### src/rtl/regfile_write_arbiter_pkg.sv
// Shared types and constants for the register-file write arbiter: address/data
// widths, priority FSM encoding and a register-index decode helper.
package regfile_write_arbiter_pkg;

  localparam int REG_ADDR_W = 5;
  localparam int DATA_W     = 32;
  localparam int NUM_REGS   = 32;

  typedef enum logic {
    PRI_ALU = 1'b0,
    PRI_MEM = 1'b1
  } pri_state_e;

  typedef logic [REG_ADDR_W-1:0] reg_addr_t;
  typedef logic [DATA_W-1:0]     reg_data_t;
  typedef logic [NUM_REGS-1:0]   reg_mask_t;

  // R0 is hardwired, so it never maps onto a scoreboard bit.
  function automatic reg_mask_t reg_onehot(input reg_addr_t addr);
    reg_mask_t m;
    m = '0;
    if (addr != '0) m[addr] = 1'b1;
    return m;
  endfunction

endpackage

### src/rtl/regfile_write_arbiter_if.sv
// Bundle of writeback requests, issue/hazard queries and the registered
// register-file write port shared between the arbiter and its environment.
interface regfile_write_arbiter_if;
  import regfile_write_arbiter_pkg::*;

  logic      alu_req;
  reg_addr_t alu_rd;
  reg_data_t alu_data;
  logic      alu_gnt;

  logic      mem_req;
  reg_addr_t mem_rd;
  reg_data_t mem_data;
  logic      mem_gnt;

  logic      issue_valid;
  reg_addr_t issue_rd;

  reg_addr_t read_reg1;
  reg_addr_t read_reg2;
  logic      stall;

  logic      RegWrite;
  reg_addr_t write_reg;
  reg_data_t write_data;
  reg_mask_t pending;

  modport master (
    output alu_req, alu_rd, alu_data,
    output mem_req, mem_rd, mem_data,
    output issue_valid, issue_rd,
    output read_reg1, read_reg2,
    input  alu_gnt, mem_gnt, stall,
    input  RegWrite, write_reg, write_data, pending
  );

  modport slave (
    input  alu_req, alu_rd, alu_data,
    input  mem_req, mem_rd, mem_data,
    input  issue_valid, issue_rd,
    input  read_reg1, read_reg2,
    output alu_gnt, mem_gnt, stall,
    output RegWrite, write_reg, write_data, pending
  );

endinterface

### src/rtl/regfile_write_arbiter_rr_arbiter2.sv
// Two-way round-robin grant: a lone requester always wins, and on contention
// the favoured side wins and the favour passes to the other side.
module rr_arbiter2
  import regfile_write_arbiter_pkg::*;
(
  input  logic       clk,
  input  logic       reset,
  input  logic [1:0] req,   // [0] = ALU, [1] = MEM
  output logic [1:0] gnt
);

  pri_state_e state_q;
  pri_state_e state_d;

  always_ff @(posedge clk or negedge reset) begin
    if (!reset) state_q <= PRI_ALU;
    else        state_q <= state_d;
  end

  // Favour only moves when both sides collide; lone grants keep it put.
  always_comb begin
    state_d = state_q;
    if (&req) state_d = (state_q == PRI_ALU) ? PRI_MEM : PRI_ALU;
  end

  always_comb begin
    gnt = req;
    if (&req) gnt = (state_q == PRI_ALU) ? 2'b01 : 2'b10;
  end

endmodule

### src/rtl/regfile_write_arbiter.sv
// Arbitrates ALU and load writebacks onto a single registered register-file
// write port and tracks outstanding destinations for RAW hazard detection.
module regfile_write_arbiter
  import regfile_write_arbiter_pkg::*;
(
  input  logic                  clk,
  input  logic                  reset,
  regfile_write_arbiter_if.slave bus
);

  function automatic logic hazard(input reg_addr_t addr, input reg_mask_t pend);
    return (addr != '0) && pend[addr];
  endfunction

  logic [1:0] req_p0;
  logic [1:0] gnt_p0;
  reg_addr_t  rd_p0;
  reg_data_t  data_p0;
  logic       vld_p0;

  logic       vld_p1;
  reg_addr_t  wr_rd_p1;
  reg_data_t  wr_data_p1;

  reg_mask_t  pending_q;
  reg_mask_t  pending_d;
  reg_mask_t  set_mask;
  reg_mask_t  clr_mask;

  // Requests are masked while reset is low so no grant escapes during reset.
  assign req_p0 = {bus.mem_req, bus.alu_req} & {2{reset}};

  rr_arbiter2 u_arb (
    .clk   (clk),
    .reset (reset),
    .req   (req_p0),
    .gnt   (gnt_p0)
  );

  assign bus.alu_gnt = gnt_p0[0];
  assign bus.mem_gnt = gnt_p0[1];

  always_comb begin
    rd_p0   = gnt_p0[1] ? bus.mem_rd   : bus.alu_rd;
    data_p0 = gnt_p0[1] ? bus.mem_data : bus.alu_data;
    vld_p0  = (|gnt_p0) && (rd_p0 != '0);
  end

  // Stage p0 -> p1: registered write port toward the register file.
  always_ff @(posedge clk or negedge reset) begin
    if (!reset) begin
      vld_p1     <= 1'b0;
      wr_rd_p1   <= '0;
      wr_data_p1 <= '0;
    end else begin
      vld_p1 <= vld_p0;
      if (vld_p0) begin
        wr_rd_p1   <= rd_p0;
        wr_data_p1 <= data_p0;
      end
    end
  end

  assign bus.RegWrite   = vld_p1;
  assign bus.write_reg  = wr_rd_p1;
  assign bus.write_data = wr_data_p1;

  // Clear lands on the register-file capture edge; a same-edge issue re-sets.
  always_comb begin
    set_mask     = bus.issue_valid ? reg_onehot(bus.issue_rd) : '0;
    clr_mask     = vld_p1 ? reg_onehot(wr_rd_p1) : '0;
    pending_d    = (pending_q & ~clr_mask) | set_mask;
    pending_d[0] = 1'b0;
  end

  always_ff @(posedge clk or negedge reset) begin
    if (!reset) pending_q <= '0;
    else        pending_q <= pending_d;
  end

  assign bus.pending = pending_q;
  assign bus.stall   = hazard(bus.read_reg1, pending_q) | hazard(bus.read_reg2, pending_q);

endmodule
### src/flat_wrapper.sv
// flat-port wrapper written by rule: the top's interface ports become plain ports
module regfile_write_arbiter_flat import regfile_write_arbiter_pkg::*;
  (clk, reset, bus_alu_req, bus_alu_rd, bus_alu_data, bus_mem_req, bus_mem_rd, bus_mem_data, bus_issue_valid, bus_issue_rd, bus_read_reg1, bus_read_reg2, bus_alu_gnt, bus_mem_gnt, bus_stall, bus_RegWrite, bus_write_reg, bus_write_data, bus_pending);
  regfile_write_arbiter_if bus_i ();
  input  logic clk;
  input  logic reset;
  input wire logic [$bits(bus_i.alu_req)-1:0] bus_alu_req;
  input wire logic [$bits(bus_i.alu_rd)-1:0] bus_alu_rd;
  input wire logic [$bits(bus_i.alu_data)-1:0] bus_alu_data;
  input wire logic [$bits(bus_i.mem_req)-1:0] bus_mem_req;
  input wire logic [$bits(bus_i.mem_rd)-1:0] bus_mem_rd;
  input wire logic [$bits(bus_i.mem_data)-1:0] bus_mem_data;
  input wire logic [$bits(bus_i.issue_valid)-1:0] bus_issue_valid;
  input wire logic [$bits(bus_i.issue_rd)-1:0] bus_issue_rd;
  input wire logic [$bits(bus_i.read_reg1)-1:0] bus_read_reg1;
  input wire logic [$bits(bus_i.read_reg2)-1:0] bus_read_reg2;
  output wire logic [$bits(bus_i.alu_gnt)-1:0] bus_alu_gnt;
  output wire logic [$bits(bus_i.mem_gnt)-1:0] bus_mem_gnt;
  output wire logic [$bits(bus_i.stall)-1:0] bus_stall;
  output wire logic [$bits(bus_i.RegWrite)-1:0] bus_RegWrite;
  output wire logic [$bits(bus_i.write_reg)-1:0] bus_write_reg;
  output wire logic [$bits(bus_i.write_data)-1:0] bus_write_data;
  output wire logic [$bits(bus_i.pending)-1:0] bus_pending;
  assign bus_i.alu_req = bus_alu_req;
  assign bus_i.alu_rd = bus_alu_rd;
  assign bus_i.alu_data = bus_alu_data;
  assign bus_i.mem_req = bus_mem_req;
  assign bus_i.mem_rd = bus_mem_rd;
  assign bus_i.mem_data = bus_mem_data;
  assign bus_i.issue_valid = bus_issue_valid;
  assign bus_i.issue_rd = bus_issue_rd;
  assign bus_i.read_reg1 = bus_read_reg1;
  assign bus_i.read_reg2 = bus_read_reg2;
  assign bus_alu_gnt = bus_i.alu_gnt;
  assign bus_mem_gnt = bus_i.mem_gnt;
  assign bus_stall = bus_i.stall;
  assign bus_RegWrite = bus_i.RegWrite;
  assign bus_write_reg = bus_i.write_reg;
  assign bus_write_data = bus_i.write_data;
  assign bus_pending = bus_i.pending;
  regfile_write_arbiter u_core (.clk(clk), .reset(reset), .bus(bus_i));
endmodule
### config.mk
export PLATFORM = asap7
export DESIGN_NAME = regfile_write_arbiter_flat
export DESIGN_NICKNAME = d
export VERILOG_FILES = /design/src/rtl/regfile_write_arbiter_pkg.sv /design/src/rtl/regfile_write_arbiter_if.sv /design/src/rtl/regfile_write_arbiter_rr_arbiter2.sv /design/src/rtl/regfile_write_arbiter.sv /design/src/flat_wrapper.sv
export SDC_FILE = /design/constraint.sdc
export NUM_CORES = 1
export LEC_CHECK = 0
export BUFFER_PORTS_ARGS = -buffer_cell BUFx4_ASAP7_75t_R
export CAP_MARGIN = 20
export CORE_MARGIN = 2
export CORE_UTILIZATION = 48
export CORNER = WC
export DETAILED_ROUTE_END_ITERATION = 8
export PLACE_DENSITY = 0.79
export SYNTH_ARGS = -nofsm -noshare
export SYNTH_HDL_FRONTEND = slang
export SYNTH_SLANG_ARGS = --single-unit
### constraint.sdc
# times in ps, capacitances in fF
create_clock -name clk -period 360 [get_ports clk]
set_input_delay 36 -clock clk [delete_from_list [all_inputs] [get_ports clk]]
set_output_delay 36 -clock clk [all_outputs]
set_load 3 [all_outputs]
==> Word level (Yosys, flattened, before mapping) <==
Index checks and enable logic that the tools add are counted.
{ "classes": {"order_cmp": 6, "mux": 17, "n_bitwise": 5, "reduce_logical": 12} }
{ "op_table": {"columns": ["operator", "count"], "rows": [
  ["$mux W32", 5],
  ["$and A32 B32 Y32", 1],
  ["$not A32 Y32", 1],
  ["$or A32 B32 Y32", 1],
  ["$reduce_bool A5 Y1", 5],
  ["$lt A5 B6 Y1 const B", 4],
  ["$bmux W1 S5", 2],
  ["$demux W1 S5", 2],
  ["$ge A5 B1 Y1 const B", 2],
  ["$logic_and A1 B1 Y1", 5],
  ["$mux W1", 5],
  ["$mux W5", 1],
  ["$mux W2", 2],
  ["$and A2 B2 Y2", 1],
  ["$reduce_and A2 Y1", 1],
  ["$reduce_or A2 Y1", 1],
  ["$or A1 B1 Y1", 1]
]} }
{ "totals": {"register_bits": 70, "input_bits": 94, "out_inout_bits": 73, "wordCells": 45} }

==> Longest topological paths before layout <==
Gate-level depths: netlist (run 1).
{ "depth": {"depth_word": 9, "depth_mapped": 7, "mapped_depth_nobuf": 6} }

==> Cells and area by module <==
Synthesis (run 1) repeated with hierarchy kept, for this count alone.
{ "unflattened": {"cells_unflattened": 533, "area_unflattened_um2": 65.829} }
{ "modules_own_cells": {"columns": ["mod", "instances", "cells_per_inst", "area_per_inst_um2", "seq_area_each_um2"], "rows": [
  ["regfile_write_arbiter", 1, 526, 64.823, 26.157],
  ["rr_arbiter2", 1, 7, 1.006, 0.379]
]} }

==> Least setup slack after synthesis (run 1) <==
OpenSTA, ideal clock, no wires.
{ "synth_path": {"path_kind": "reg2out", "startpoint": "register u_core.pending_q[4] (netlist: u_core.bus.pending[4])", "endpoint": "output port bus_stall", "t_arrival_ps": 381.3, "t_required_ps": 324.0, "slack_ps": -57.3, "path_stages_with_launch": 7, "path_buffers": 0, "path_cell_list": "DFFASRHQNx1 INVx1 OA211x2 OR3x1 OA211x2 OR3x1 AO221x1"} }
{ "synth_between": {"elab_chain_len": 4, "elab_cells_between_ends": 7, "cone_classes": "4 x mux; 1 x bitwise; 2 x reduce/logical"} }
{ "synth_rtl": {"columns": ["element", "line_no", "source"], "rows": [
  ["start: declaration", "regfile_write_arbiter.sv:25", "reg_mask_t pending_q;"],
  ["start signal: assignment", "regfile_write_arbiter.sv:78", "else pending_q <= pending_d;"],
  ["$bmux W1 S5", "regfile_write_arbiter.sv:12", "return (addr != '0) && pend[addr];"],
  ["$mux W1 (implied by the code)", "regfile_write_arbiter.sv:12", null],
  ["$logic_and A1 B1 Y1", "regfile_write_arbiter.sv:12", null],
  ["$or A1 B1 Y1 (*)", "regfile_write_arbiter.sv:82", "assign bus.stall = hazard(bus.read_reg1, pending_q) | hazard(bus.read_reg2, pending_q);"],
  ["end: declaration", "flat_wrapper.sv:19", "output wire logic [$bits(bus_i.stall)-1:0] bus_stall;"]
]} }
Mark *: on every way between the ends. The rest lies on a longest branch, timed or not. The select of a mux whose other input is x is not followed.

==> Worst setup path in the final report (run 1) <==
{ "layout_path": {"startpoint": "register u_core.pending_q[11] (netlist: u_core.bus.pending[11])", "endpoint": "output port bus_stall"} }
Same word-level chain as after synthesis.

==> impl_table.tex, run 1 <==
\begin{tabular}{lr}
\hline
Metric & Value \\
\hline
\multicolumn{2}{l}{\textbf{Run status}} \\
Status & complete, but fails checks \\
Violations in the final reports & setup timing \\
\multicolumn{2}{l}{\textbf{Job}} \\
Number of max-cap violations & 0 \\
\multicolumn{2}{l}{\textbf{Critical path}} \\
Top fanout value on the critical path & 4 \\
Critical path start-end classification & register to primary output \\
Critical path data arrival time & 480 ps \\
Kind of start point of the critical path & register \\
Data required, critical path & 324 ps \\
Worst setup EP type & primary output \\
\multicolumn{2}{l}{\textbf{CTS}} \\
Clock input transition at the sequential cells of the worst setup and hold paths & 35 ps \\
Max Buffers Root-to-Sink & 2 \\
Root buffer selected by CTS & BUFx4\_ASAP7\_75t\_R \\
Clock buffers created by TritonCTS & 9 \\
Number of clock sinks & 70 \\
Worst-Skew Late Latency & 93 ps \\
CTS tree & done \\
H-tree depth reported by CTS & 3 \\
\multicolumn{2}{l}{\textbf{STA}} \\
Post-layout worst setup margin & -156.4 ps \\
Final period util & 1.435 \\
Max frequency & 1.936 GHz \\
Final period demand of the worst path & 516.4 ps \\
Final setup fails & 41 \\
Final number of max-transition violations & 0 \\
Worst Clk Skew & 6.039 ps \\
Slew at the pin closest to its max-slew limit & 197.2 ps \\
Setup repair after global routing missed its margin & yes \\
Hold Vio Cnt, Final & 0 \\
Slew headroom & 0.3838 \\
\multicolumn{2}{l}{\textbf{Synth}} \\
Number of standard cells after synthesis & 531 \\
Largest area contributor in the netlist & DFFASRHQNx1\_ASAP7\_75t\_R \\
Average instance area after synthesis & 0.1245 um\^{}2 \\
Share of the yosys chip area belonging to registers & 0.4012 \\
Top-area cell type share of the netlist area & 0.4012 \\
Async SR Flop Fraction & 1.000 \\
Synth Flop Type & DFFASRHQNx1\_ASAP7\_75t\_R \\
\#FFs+latches synth & 70 \\
Unique masters post-synth & 28 \\
Area contributors post-synth & DFFASRHQNx1\_ASAP7\_75t\_R (40\%), AO21x1\_ASAP7\_75t\_R (8.3\%), AND3x1\_ASAP7\_75t\_R (7.4\%), OA21x2\_ASAP7\_75t\_R (6.2\%), INVx1\_ASAP7\_75t\_R (5.6\%) \\
Count of synthesis-stage warnings from yosys & 1 \\
Combined area of all synthesized cells & 66.14 um\^{}2 \\
\multicolumn{2}{l}{\textbf{Floorplanning}} \\
IO Pins & 167 \\
Die Ht & 15.74 um \\
Area of the die & 247.7 um\^{}2 \\
DIE WIDTH & 15.74 um \\
Initial Util & 0.5000 \\
Core region area & 132.3 um\^{}2 \\
Standard-cell row count & 42 \\
\multicolumn{2}{l}{\textbf{Drt}} \\
Average vias per placed instance & 6.595 \\
Antenna violation net count after detailed routing & 0 \\
Drc violations & 0 \\
Total number of vias & 6193 \\
Average wire per cell in the routed design & 2.121 um \\
Total detailed-routing wirelength & 1992 um \\
Iteration count of the initial detailed-routing pass & 4 \\
Drt first-iter violations & 149 \\
\multicolumn{2}{l}{\textbf{Layout}} \\
Most frequent cells in the layout & BUFx4\_ASAP7\_75t\_R (171), INVx1\_ASAP7\_75t\_R (83), BUFx2\_ASAP7\_75t\_R (76) \\
Most common library cell in the layout ignoring fill and taps & BUFx4\_ASAP7\_75t\_R \\
Core Util, Final & 0.7455 \\
Number of antenna cells inserted & 0 \\
Signed area change from the synthesized netlist to the final layout & 49.10\% \\
Final Non-Filler Cells & 939 \\
Final \#Nets & 944 \\
Share of post-route cells with drive strength above 1 & 0.4760 \\
Number of flip-flops under the largest register name & 32 \\
Number of filler cells placed in the layout & 666 \\
\multicolumn{2}{l}{\textbf{Placement}} \\
HPWL after detailed placement & 1568 um \\
Port buffer count & 165 \\
Final Wtd Congestion & 0.5724 \\
Worst slack after detailed placement & -75.09 ps \\
DP Cell Count & 898 \\
\multicolumn{2}{l}{\textbf{Pwr}} \\
Power density relative to cell area & 9219 nW/um\^{}2 \\
Max IR drop VDD & 3.557 mV \\
Leakage Power & 1080 nW \\
\multicolumn{2}{l}{\textbf{Global routing}} \\
Total Routing Usage GR & 0.09619 \\
Global-route wire length before repair & 3062 um \\
Vias in the first global route & 5892 \\
Pin count of the biggest net entering global routing & 72 \\
Total overflow reported by the global router & 0 \\
\multicolumn{2}{l}{\textbf{Min path}} \\
HP Class & input port to register \\
\hline
\end{tabular}
-- layout make-up --
| class | count | area (um^2) | area share |
|---|---|---|---|
| clock buffer | 12 | 1.531 | 0.01553 |
| clock inverter | 4 | 0.3062 | 0.003105 |
| inverter | 88 | 3.995 | 0.04051 |
| multi-input combinational | 336 | 32.81 | 0.3327 |
| sequential | 70 | 26.54 | 0.2691 |
| tap | 84 | 2.449 | 0.02484 |
| tie | 71 | 3.106 | 0.03149 |
| timing repair buffer | 274 | 27.88 | 0.2827 |
-- cell families (layout without fill, tap and decap cells) --
kind of cell           after synthesis  count (layout)  synth area share
XOR/XNOR                             1               1          0.002425
other                                2              71          0.001323
AO/OA/AOI/OAI                      172             172            0.2714
flip-flops                          70              70            0.4012
AND/OR/NAND/NOR                    163             163            0.2191
buffers and inverters              123             378            0.1045
-- synth_stat cells, types with 4 or more instances --
| master | instances |
|---|---|
| NAND2x1_ASAP7_75t_R | 32 |
| AO21x1_ASAP7_75t_R | 63 |
| DFFASRHQNx1_ASAP7_75t_R | 70 |
| AND2x2_ASAP7_75t_R | 8 |
| OR4x1_ASAP7_75t_R | 7 |
| OAI21x1_ASAP7_75t_R | 17 |
| OR3x1_ASAP7_75t_R | 21 |
| OR2x2_ASAP7_75t_R | 32 |
| OA211x2_ASAP7_75t_R | 27 |
| AOI21x1_ASAP7_75t_R | 17 |
| BUFx3_ASAP7_75t_R | 4 |
| AND3x1_ASAP7_75t_R | 56 |
| BUFx2_ASAP7_75t_R | 27 |
| INVx1_ASAP7_75t_R | 85 |
| AND4x1_ASAP7_75t_R | 5 |
| OA21x2_ASAP7_75t_R | 40 |
-- timing repair --
action	CTS	global route
resized for setup	43	9
hold endpoints to repair	3	0
hold buffers	3	0
pin swaps	15	8
setup buffers	11	6
gates cloned	7	0
endpoints found under the setup margin	40	42
-- critical path: stages (launching register included) --
cell	delay, ps
DFFASRHQNx1_ASAP7_75t_R	111
NAND2x1_ASAP7_75t_R	19
OA211x2_ASAP7_75t_R	56
OA21x2_ASAP7_75t_R	38
OR4x1_ASAP7_75t_R	55
AND3x1_ASAP7_75t_R	27
AO221x1_ASAP7_75t_R	50
BUFx6f_ASAP7_75t_R	31
-- metrics by stage --
stage               hold slack (ps)  TNS (ps)  power, mW  instance area [um^2]
CTS                           4.574     -2795     0.9034                 97.80
floorplan                     7.752     -1196     0.5472                 69.77
finish                        7.656     -3258     0.9090                 98.60
detailed placement            99.42     -1416     0.7565                 92.42
global placement              96.89     -1314     0.7492                 92.42
global route                  5.327     -3578     0.9422                 98.60
-- power by group --
group	leakage [nW]	internal, mW	total, mW	switching, mW
clock network	32.2	0.0662	0.132	0.0663
logic	864	0.272	0.499	0.226
registers	184	0.242	0.278	0.0353
total	1080	0.580	0.909	0.328
-- per-layer routing --
layer	global-route usage	up-vias	routed length, um
M3	0.1908	530	926
M2	0.1908	3233	633
M4	0.06227	83	340
M1	-	2347	-
M7	0	-	0
M6	0	0	0
M5	0.02796	0	91
-- final timing paths --
kind                                             startpoint                               endpoint  slack, ps  cells after the start
min in group asynchronous                             reset       u_core.bus.pending[12]$_DFF_PN0_         41                      3
hold reg to reg            u_core.bus.pending[22]$_DFF_PN0_       u_core.bus.pending[22]$_DFF_PN0_        102                      2
setup / recovery           u_core.bus.pending[11]$_DFF_PN0_                              bus_stall       -156                      7
max in group asynchronous                             reset   u_core.bus.write_data[9]$_DFFE_PN0P_        264                      3
setup reg to reg           u_core.u_arb.state_q$_DFFE_PN0P_  u_core.bus.write_data[23]$_DFFE_PN0P_        -89                      9
hold / removal                              bus_issue_rd[4]        u_core.bus.pending[3]$_DFF_PN0_          8                      3
(Power assumes the default switching activity.)
==> run 2: changes to the inputs <==
- CAP_MARGIN: 20 -> default
- GPL_TIMING_DRIVEN: default -> 0
==> run 2 against run 1 <==
The run still ends with setup timing unresolved. Clock power grew 15%. Hold slack lost 1.6 ps. Routed wire length shrank 2.6%. Critical endpoint unchanged. Via count shrank 4.6%. Register-to-register slack gained 8 ps.
==> impl_table.tex, run 2 (synthesis gave the netlist of run 1 again) <==
\begin{tabular}{lr}
\hline
Metric & Value \\
\hline
\multicolumn{2}{l}{\textbf{STA}} \\
Slew at the pin closest to its max-slew limit & 169.2 ps (-28.03 ps) \\
Final period util & 1.439 (+0.004947) \\
Final number of max-transition violations & 0 (unchanged) \\
Worst Clk Skew & 5.773 ps (-0.2655 ps) \\
Max frequency & 1.930 GHz (-0.34\%) \\
Hold Vio Cnt, Final & 0 (unchanged) \\
Final period demand of the worst path & 518.2 ps (+1.781 ps) \\
Setup repair after global routing missed its margin & yes \\
Post-Route Hold Slack & 6.078 ps (-1.577 ps) \\
Setup\_tns & -3040 ps (+217.7 ps) \\
Post-layout worst setup margin & -158.2 ps (-1.781 ps) \\
Final setup fails & 41 (unchanged) \\
Slew headroom & 0.4713 (+0.08758) \\
\multicolumn{2}{l}{\textbf{Min path}} \\
Hold path startpoint & bus\_issue\_rd[2] \\
Depth of the worst hold-timing path & 3 (unchanged) \\
Hold Path Sink & u\_core.bus.pending[3]\$\_DFF\_PN0\_ \\
HP Class & input port to register \\
\multicolumn{2}{l}{\textbf{Drt}} \\
Average wire per cell in the routed design & 2.172 um (+2.4\%) \\
Length of routed wiring on M2 & 620 um (-2.1\%) \\
Average vias per placed instance & 6.617 (+0.33\%) \\
Antenna violation net count after detailed routing & 0 (unchanged) \\
Total number of vias & 5909 (-4.6\%) \\
Drc violations & 0 (unchanged) \\
Total detailed-routing wirelength & 1940 um (-2.6\%) \\
Iteration count of the initial detailed-routing pass & 4 (unchanged) \\
WL M3 & 904 um (-2.4\%) \\
Routed wl M4 & 322 um (-5.3\%) \\
Drt first-iter violations & 140 (-6.0\%) \\
\multicolumn{2}{l}{\textbf{Pwr}} \\
Internal power consumption & 0.5620 mW (-3.1\%) \\
Power density relative to cell area & 9232 nW/um\^{}2 (+0.15\%) \\
Net switching component of the power & 0.3107 mW (-5.3\%) \\
Clock power share & 0.174 (+0.028) \\
Portion of total power attributed to combinational logic & 0.499 (-0.050) \\
Switching power share of the total & 0.3556 (-0.005229) \\
Max IR drop VDD & 3.675 mV (+3.3\%) \\
Leakage Power & 1019 nW (-5.6\%) \\
Sequential fraction of design power & 0.327 (+0.022) \\
\multicolumn{2}{l}{\textbf{Layout}} \\
Most frequent cells in the layout & BUFx4\_ASAP7\_75t\_R (166), INVx1\_ASAP7\_75t\_R (82), DFFASRHQNx1\_ASAP7\_75t\_R (70), TIEHIx1\_ASAP7\_75t\_R (70), AO21x1\_ASAP7\_75t\_R (62) \\
Most common library cell in the layout ignoring fill and taps & BUFx4\_ASAP7\_75t\_R \\
Core Util, Final & 0.7155 (-0.02998) \\
Design Area, Final & 94.64 um\^{}2 (-4.0\%) \\
Share of post-route cells with drive strength above 1 & 0.4475 (-0.02856) \\
Number of antenna cells inserted & 0 (unchanged) \\
Final \#Nets & 898 (-4.9\%) \\
Number of flip-flops under the largest register name & 32 (unchanged) \\
Signed area change from the synthesized netlist to the final layout & 43.10\% \\
\multicolumn{2}{l}{\textbf{Placement}} \\
Area after DPL & 88.65 um\^{}2 (-4.1\%) \\
Port buffer count & 161 (-2.4\%) \\
HPWL after detailed placement & 1562 um (-0.36\%) \\
Final Wtd Congestion & 0.5566 (-2.8\%) \\
Worst slack after detailed placement & -164.4 ps (-89.29 ps) \\
\multicolumn{2}{l}{\textbf{Floorplanning}} \\
Standard-cell row count & 42 (unchanged) \\
Initial Util & 0.5000 (unchanged) \\
Area of the die & 247.7 um\^{}2 (unchanged) \\
Core region area & 132.3 um\^{}2 (unchanged) \\
Die Ht & 15.74 um (unchanged) \\
DIE WIDTH & 15.74 um (unchanged) \\
IO Pins & 167 (unchanged) \\
\multicolumn{2}{l}{\textbf{Critical path}} \\
Critical register-to-register path endpoint & u\_core.bus.write\_data[6]\$\_DFFE\_PN0P\_ \\
Kind of start point of the critical path & register \\
Data required, critical path & 324 ps (about the same) \\
Critical R2R Launch & u\_core.u\_arb.state\_q\$\_DFFE\_PN0P\_ \\
Worst setup EP type & primary output \\
Top fanout value on the critical path & 3 (-1) \\
Critical path data arrival time & 482 ps (+2 ps) \\
Critical path start-end classification & register to primary output \\
Register-to-register setup slack & -81 ps (+8 ps) \\
Path depth of the worst reg2reg path & 8 (-1) \\
\multicolumn{2}{l}{\textbf{CTS}} \\
Number of clock sinks & 70 (unchanged) \\
Max Buffers Root-to-Sink & 2 (unchanged) \\
H-tree depth reported by CTS & 3 (unchanged) \\
Clock buffers created by TritonCTS & 9 (unchanged) \\
CTS tree & done \\
Root buffer selected by CTS & BUFx4\_ASAP7\_75t\_R \\
Worst-Skew Late Latency & 91 ps (-2 ps) \\
Clock input transition at the sequential cells of the worst setup and hold paths & 32 ps (-3 ps) \\
\multicolumn{2}{l}{\textbf{Global routing}} \\
Global-route wire length before repair & 2970 um (-3.0\%) \\
Pin count of the biggest net entering global routing & 71 (-1.4\%) \\
Total Routing Usage GR & 0.09429 (-0.001894) \\
Vias in the first global route & 5579 (-5.3\%) \\
Total overflow reported by the global router & 0 (unchanged) \\
\multicolumn{2}{l}{\textbf{Run status}} \\
Violations in the final reports & setup timing \\
Status & complete, but fails checks \\
\multicolumn{2}{l}{\textbf{Job}} \\
Number of max-cap violations & 0 (unchanged) \\
\hline
\end{tabular}
run 2: cell types whose count changed in the layout (fill, tap and decap cells not counted), moves of 2 or more:
cell	delta
INVx3_ASAP7_75t_R	-3
BUFx2_ASAP7_75t_R	-34
BUFx10_ASAP7_75t_R	+2
BUFx6f_ASAP7_75t_R	+3
BUFx8_ASAP7_75t_R	+2
BUFx4_ASAP7_75t_R	-5
BUFx3_ASAP7_75t_R	-4
BUFx12f_ASAP7_75t_R	-6
run 2: how the worst max path moves through the flow:
| stage | from | end | slack, ps | cells after the start |
|---|---|---|---|---|
| after floorplan | u_core.bus.pending[4]$_DFF_PN0_ | bus_stall | -46 | 6 |
| after global placement | reset | u_core.bus.write_data[21]$_DFFE_PN0P_ | -159 | 8 |
| after detailed placement | reset | u_core.bus.write_data[25]$_DFFE_PN0P_ | -164 | 8 |
| after CTS | u_core.bus.pending[7]$_DFF_PN0_ | bus_stall | -159 | 7 |
| after global routing | u_core.bus.pending[7]$_DFF_PN0_ | bus_stall | -175 | 7 |
| final | u_core.bus.pending[6]$_DFF_PN0_ | bus_stall | -158 | 7 |
run 2: what timing repair did:
action | 4_1_cts | 5_1_grt
setup endpoints to repair | 42 | 43
hold endpoints to repair | 73 | 6
hold buffers | 5 | 1
gates cloned | 4 | 0
pin swaps | 6 | 4
setup buffers | 22 | 0
run 2: layout make-up:
type | instances | area, um^2
Buffer | 35 | 3.747
Multi-Input combinational cell | 336 | 32.81
Clock buffer | 16 | 2.187
Fill cell | 716 | 37.63
Timing Repair Buffer | 193 | 19.76
Inverter | 88 | 4.053
Sequential cell | 70 | 26.54
Tap cell | 84 | 2.449
Tie cell | 71 | 3.106
run 2: per-layer routing:
layer | part of all wire | global-route usage | vias to the layer above
M1 | - | - | 2255
M2 | 0.32 | 0.1754 | 3116
M3 | 0.47 | 0.1882 | 452
M4 | 0.17 | 0.06800 | 84
M5 | 0.048 | 0.03174 | 2
M6 | 0 | 0 | 0
M7 | 0 | 0 | -
run 2: power by group through the flow:
stage,Clock (mW),Combinational [mW],Sequential (mW)
after global placement,0,0.401,0.293
after detailed placement,0,0.405,0.295
final,0.152,0.436,0.286
after floorplan,0,0.262,0.285
after CTS,0.152,0.438,0.285
after global routing,0.159,0.457,0.289
run 2: per-stage QoR:
step / instances / total power [mW]
2_1_floorplan: 600 / 0.5472
3_3_place_gp: 845 / 0.6940
3_5_place_dp: 845 / 0.6998
4_1_cts: 892 / 0.8749
5_1_grt: 893 / 0.9051
6_report: 893 / 0.8737
run 2: critical path, stage by stage (launching register included):
cell	delay (ps)
DFFASRHQNx1_ASAP7_75t_R	93
INVx1_ASAP7_75t_R	27
OA211x2_ASAP7_75t_R	52
OR3x1_ASAP7_75t_R	45
OA211x2_ASAP7_75t_R	53
OR3x1_ASAP7_75t_R	42
AO221x1_ASAP7_75t_R	50
BUFx6f_ASAP7_75t_R	30
==> run 3: changes to the inputs <==
- RECOVER_POWER: default -> 100
==> run 3 against run 2 <==
The run ends with slew limit, setup timing unresolved. Non-clock buffer count unchanged. Routed wire length unchanged. Sequential share of layout area increased by 0.061 points. Combinational power about the same. Fmax about the same. Die area unchanged. Hold slack got worse by 0.43 ps. Global-route usage unchanged. First-iteration DRC count increased by 1.4%. Clock-buffer cell count unchanged. Worst setup slack got worse by 0.33 ps. Critical path type unchanged.
==> impl_table.tex, run 3 (synthesis gave the netlist of run 1 again) <==
\begin{tabular}{lr}
\hline
Metric & Value \\
\hline
\multicolumn{2}{l}{\textbf{Pwr}} \\
Leakage Power & 1014 nW (-0.48\%) \\
Max IR drop VDD & 3.669 mV (-0.18\%) \\
Power density relative to cell area & 9244 nW/um\^{}2 (+0.13\%) \\
\multicolumn{2}{l}{\textbf{Global routing}} \\
Global-route wire length before repair & 2970 um (unchanged) \\
Fraction of M4 tracks used by global routing & 0.06800 (unchanged) \\
Global routing usage on M2 & 0.1754 (unchanged) \\
Total Routing Usage GR & 0.09429 (unchanged) \\
Total overflow reported by the global router & 0 (unchanged) \\
Global routing's busiest layer & M3 \\
M3 capacity usage during global routing & 0.1882 (unchanged) \\
Pin count of the biggest net entering global routing & 71 (unchanged) \\
Vias in the first global route & 5579 (unchanged) \\
\multicolumn{2}{l}{\textbf{Placement}} \\
Port buffer count & 161 (unchanged) \\
HPWL after detailed placement & 1562 um (unchanged) \\
Final Wtd Congestion & 0.5566 (unchanged) \\
\multicolumn{2}{l}{\textbf{CTS}} \\
Max Buffers Root-to-Sink & 2 (unchanged) \\
Number of clock sinks & 70 (unchanged) \\
Clock input transition at the sequential cells of the worst setup and hold paths & 32 ps (about the same) \\
Clock buffers created by TritonCTS & 9 (unchanged) \\
Worst-Skew Late Latency & 91 ps (about the same) \\
CTS tree & done \\
H-tree depth reported by CTS & 3 (unchanged) \\
Root buffer selected by CTS & BUFx4\_ASAP7\_75t\_R \\
\multicolumn{2}{l}{\textbf{STA}} \\
Worst Clk Skew & 5.731 ps (-0.04202 ps) \\
Hold Vio Cnt, Final & 0 (unchanged) \\
Setup\_tns & -3074 ps (-34.26 ps) \\
Slew headroom & -0.4808 (-0.9522) \\
Setup repair after global routing missed its margin & yes \\
Max frequency & 1.928 GHz (about the same) \\
Slew at the pin closest to its max-slew limit & 473.9 ps (+304.7 ps) \\
Final number of max-transition violations & 71 (+71) \\
Final setup fails & 41 (unchanged) \\
Final period util & 1.440 (about the same) \\
Post-layout worst setup margin & -158.5 ps (-0.3330 ps) \\
Final period demand of the worst path & 518.5 ps (+0.3330 ps) \\
\multicolumn{2}{l}{\textbf{Floorplanning}} \\
IO Pins & 167 (unchanged) \\
Die Ht & 15.74 um (unchanged) \\
DIE WIDTH & 15.74 um (unchanged) \\
Standard-cell row count & 42 (unchanged) \\
Area of the die & 247.7 um\^{}2 (unchanged) \\
Initial Util & 0.5000 (unchanged) \\
Core region area & 132.3 um\^{}2 (unchanged) \\
\multicolumn{2}{l}{\textbf{Layout}} \\
Share of post-route cells with drive strength above 1 & 0.4450 (-0.002472) \\
Most frequent cells in the layout & BUFx4\_ASAP7\_75t\_R (166), INVx1\_ASAP7\_75t\_R (84), DFFASRHQNx1\_ASAP7\_75t\_R (70), TIEHIx1\_ASAP7\_75t\_R (70), AO21x1\_ASAP7\_75t\_R (62) \\
Most common library cell in the layout ignoring fill and taps & BUFx4\_ASAP7\_75t\_R \\
Number of filler cells placed in the layout & 721 (+0.70\%) \\
Area of the multi-input gates & 32.81 um\^{}2 (unchanged) \\
Final \#Nets & 898 (unchanged) \\
Area taken by flip-flops and latches & 26.54 um\^{}2 (unchanged) \\
Signed area change from the synthesized netlist to the final layout & 42.79\% \\
Number of flip-flops under the largest register name & 32 (unchanged) \\
Number of antenna cells inserted & 0 (unchanged) \\
Core Util, Final & 0.7140 (-0.001543) \\
\multicolumn{2}{l}{\textbf{Drt}} \\
Antenna violation net count after detailed routing & 0 (unchanged) \\
Drc violations & 0 (unchanged) \\
Iteration count of the initial detailed-routing pass & 4 (unchanged) \\
Average vias per placed instance & 6.590 (-0.41\%) \\
Total number of vias & 5885 (-0.41\%) \\
Total detailed-routing wirelength & 1940 um (unchanged) \\
Drt first-iter violations & 142 (+1.4\%) \\
Average wire per cell in the routed design & 2.172 um (unchanged) \\
\multicolumn{2}{l}{\textbf{Critical path}} \\
Worst setup EP type & primary output \\
Top fanout value on the critical path & 3 (unchanged) \\
Data required, critical path & 324 ps (about the same) \\
Critical path start-end classification & register to primary output \\
Critical path data arrival time & 483 ps (about the same) \\
Kind of start point of the critical path & register \\
\multicolumn{2}{l}{\textbf{Run status}} \\
Status & complete, but fails checks \\
Violations in the final reports & slew limit, setup timing \\
\multicolumn{2}{l}{\textbf{Min path}} \\
HP Class & input port to register \\
\multicolumn{2}{l}{\textbf{Job}} \\
Number of max-cap violations & 0 (unchanged) \\
\hline
\end{tabular}
[run 3: what timing repair did]
item,in CTS,in global routing
hold endpoints to repair,73,6
endpoints found under the setup margin,42,43
hold buffers,5,1
pin swaps,6,4
setup buffers,22,0
gates cloned,4,0
[run 3: where the power goes]
part,total [mW],switching [mW],internal (mW)
Combinational,0.435,0.205,0.229
Sequential,0.286,0.0432,0.243
Clock,0.152,0.0620,0.0898
Total,0.873,0.310,0.562
[run 3: area by class of cell]
cell class	instances	share of cell area
inverter	88	0.04261
tap	84	0.02594
clock buffer	16	0.02316
buffer	35	0.03968
tie	71	0.03289
sequential	70	0.2810
multi-input combinational	336	0.3474
timing repair buffer	193	0.2073
[run 3: per-stage QoR]
stage / setup slack (ps) / std cells / power, mW / hold WS, ps / instance area (um^2)
2_1_floorplan: -45.64 / 600 / 0.5472 / 7.752 / 69.77
3_3_place_gp: -159.3 / 845 / 0.6940 / 83.52 / 88.65
3_5_place_dp: -164.4 / 845 / 0.6998 / 86.71 / 88.65
4_1_cts: -159.2 / 892 / 0.8749 / 5.155 / 94.52
5_1_grt: -175.3 / 893 / 0.9048 / 0.4722 / 94.43
6_report: -158.5 / 893 / 0.8730 / 5.652 / 94.43
[run 3: metal layers]
layer,wire [um],vias up
M1,-,2255
M2,615,3082
M3,903,462
M4,326,84
M5,93,2
M6,0,0
M7,0,-
[run 3: path summary, 6_finish.rpt]
path | startpoint | to | slack [ps] | cells past startpoint
max | u_core.bus.pending[6]$_DFF_PN0_ | bus_stall | -159 | 7
min | bus_issue_rd[3] | u_core.bus.pending[3]$_DFF_PN0_ | 6 | 3
max reg2reg | u_core.u_arb.state_q$_DFFE_PN0P_ | u_core.bus.write_data[6]$_DFFE_PN0P_ | -81 | 8
min reg2reg | u_core.bus.pending[1]$_DFF_PN0_ | u_core.bus.pending[1]$_DFF_PN0_ | 90 | 1
max in group asynchronous | reset | u_core.bus.write_data[2]$_DFFE_PN0P_ | 120 | 4
min in group asynchronous | reset | u_core.bus.pending[27]$_DFF_PN0_ | 137 | 4
[run 3: critical path, stage by stage (launching register included)]
cell	delay, ps
DFFASRHQNx1_ASAP7_75t_R	93
INVx1_ASAP7_75t_R	27
OA211x2_ASAP7_75t_R	52
OR3x1_ASAP7_75t_R	45
OA211x2_ASAP7_75t_R	53
OR3x1_ASAP7_75t_R	42
AO221x1_ASAP7_75t_R	50
BUFx6f_ASAP7_75t_R	30
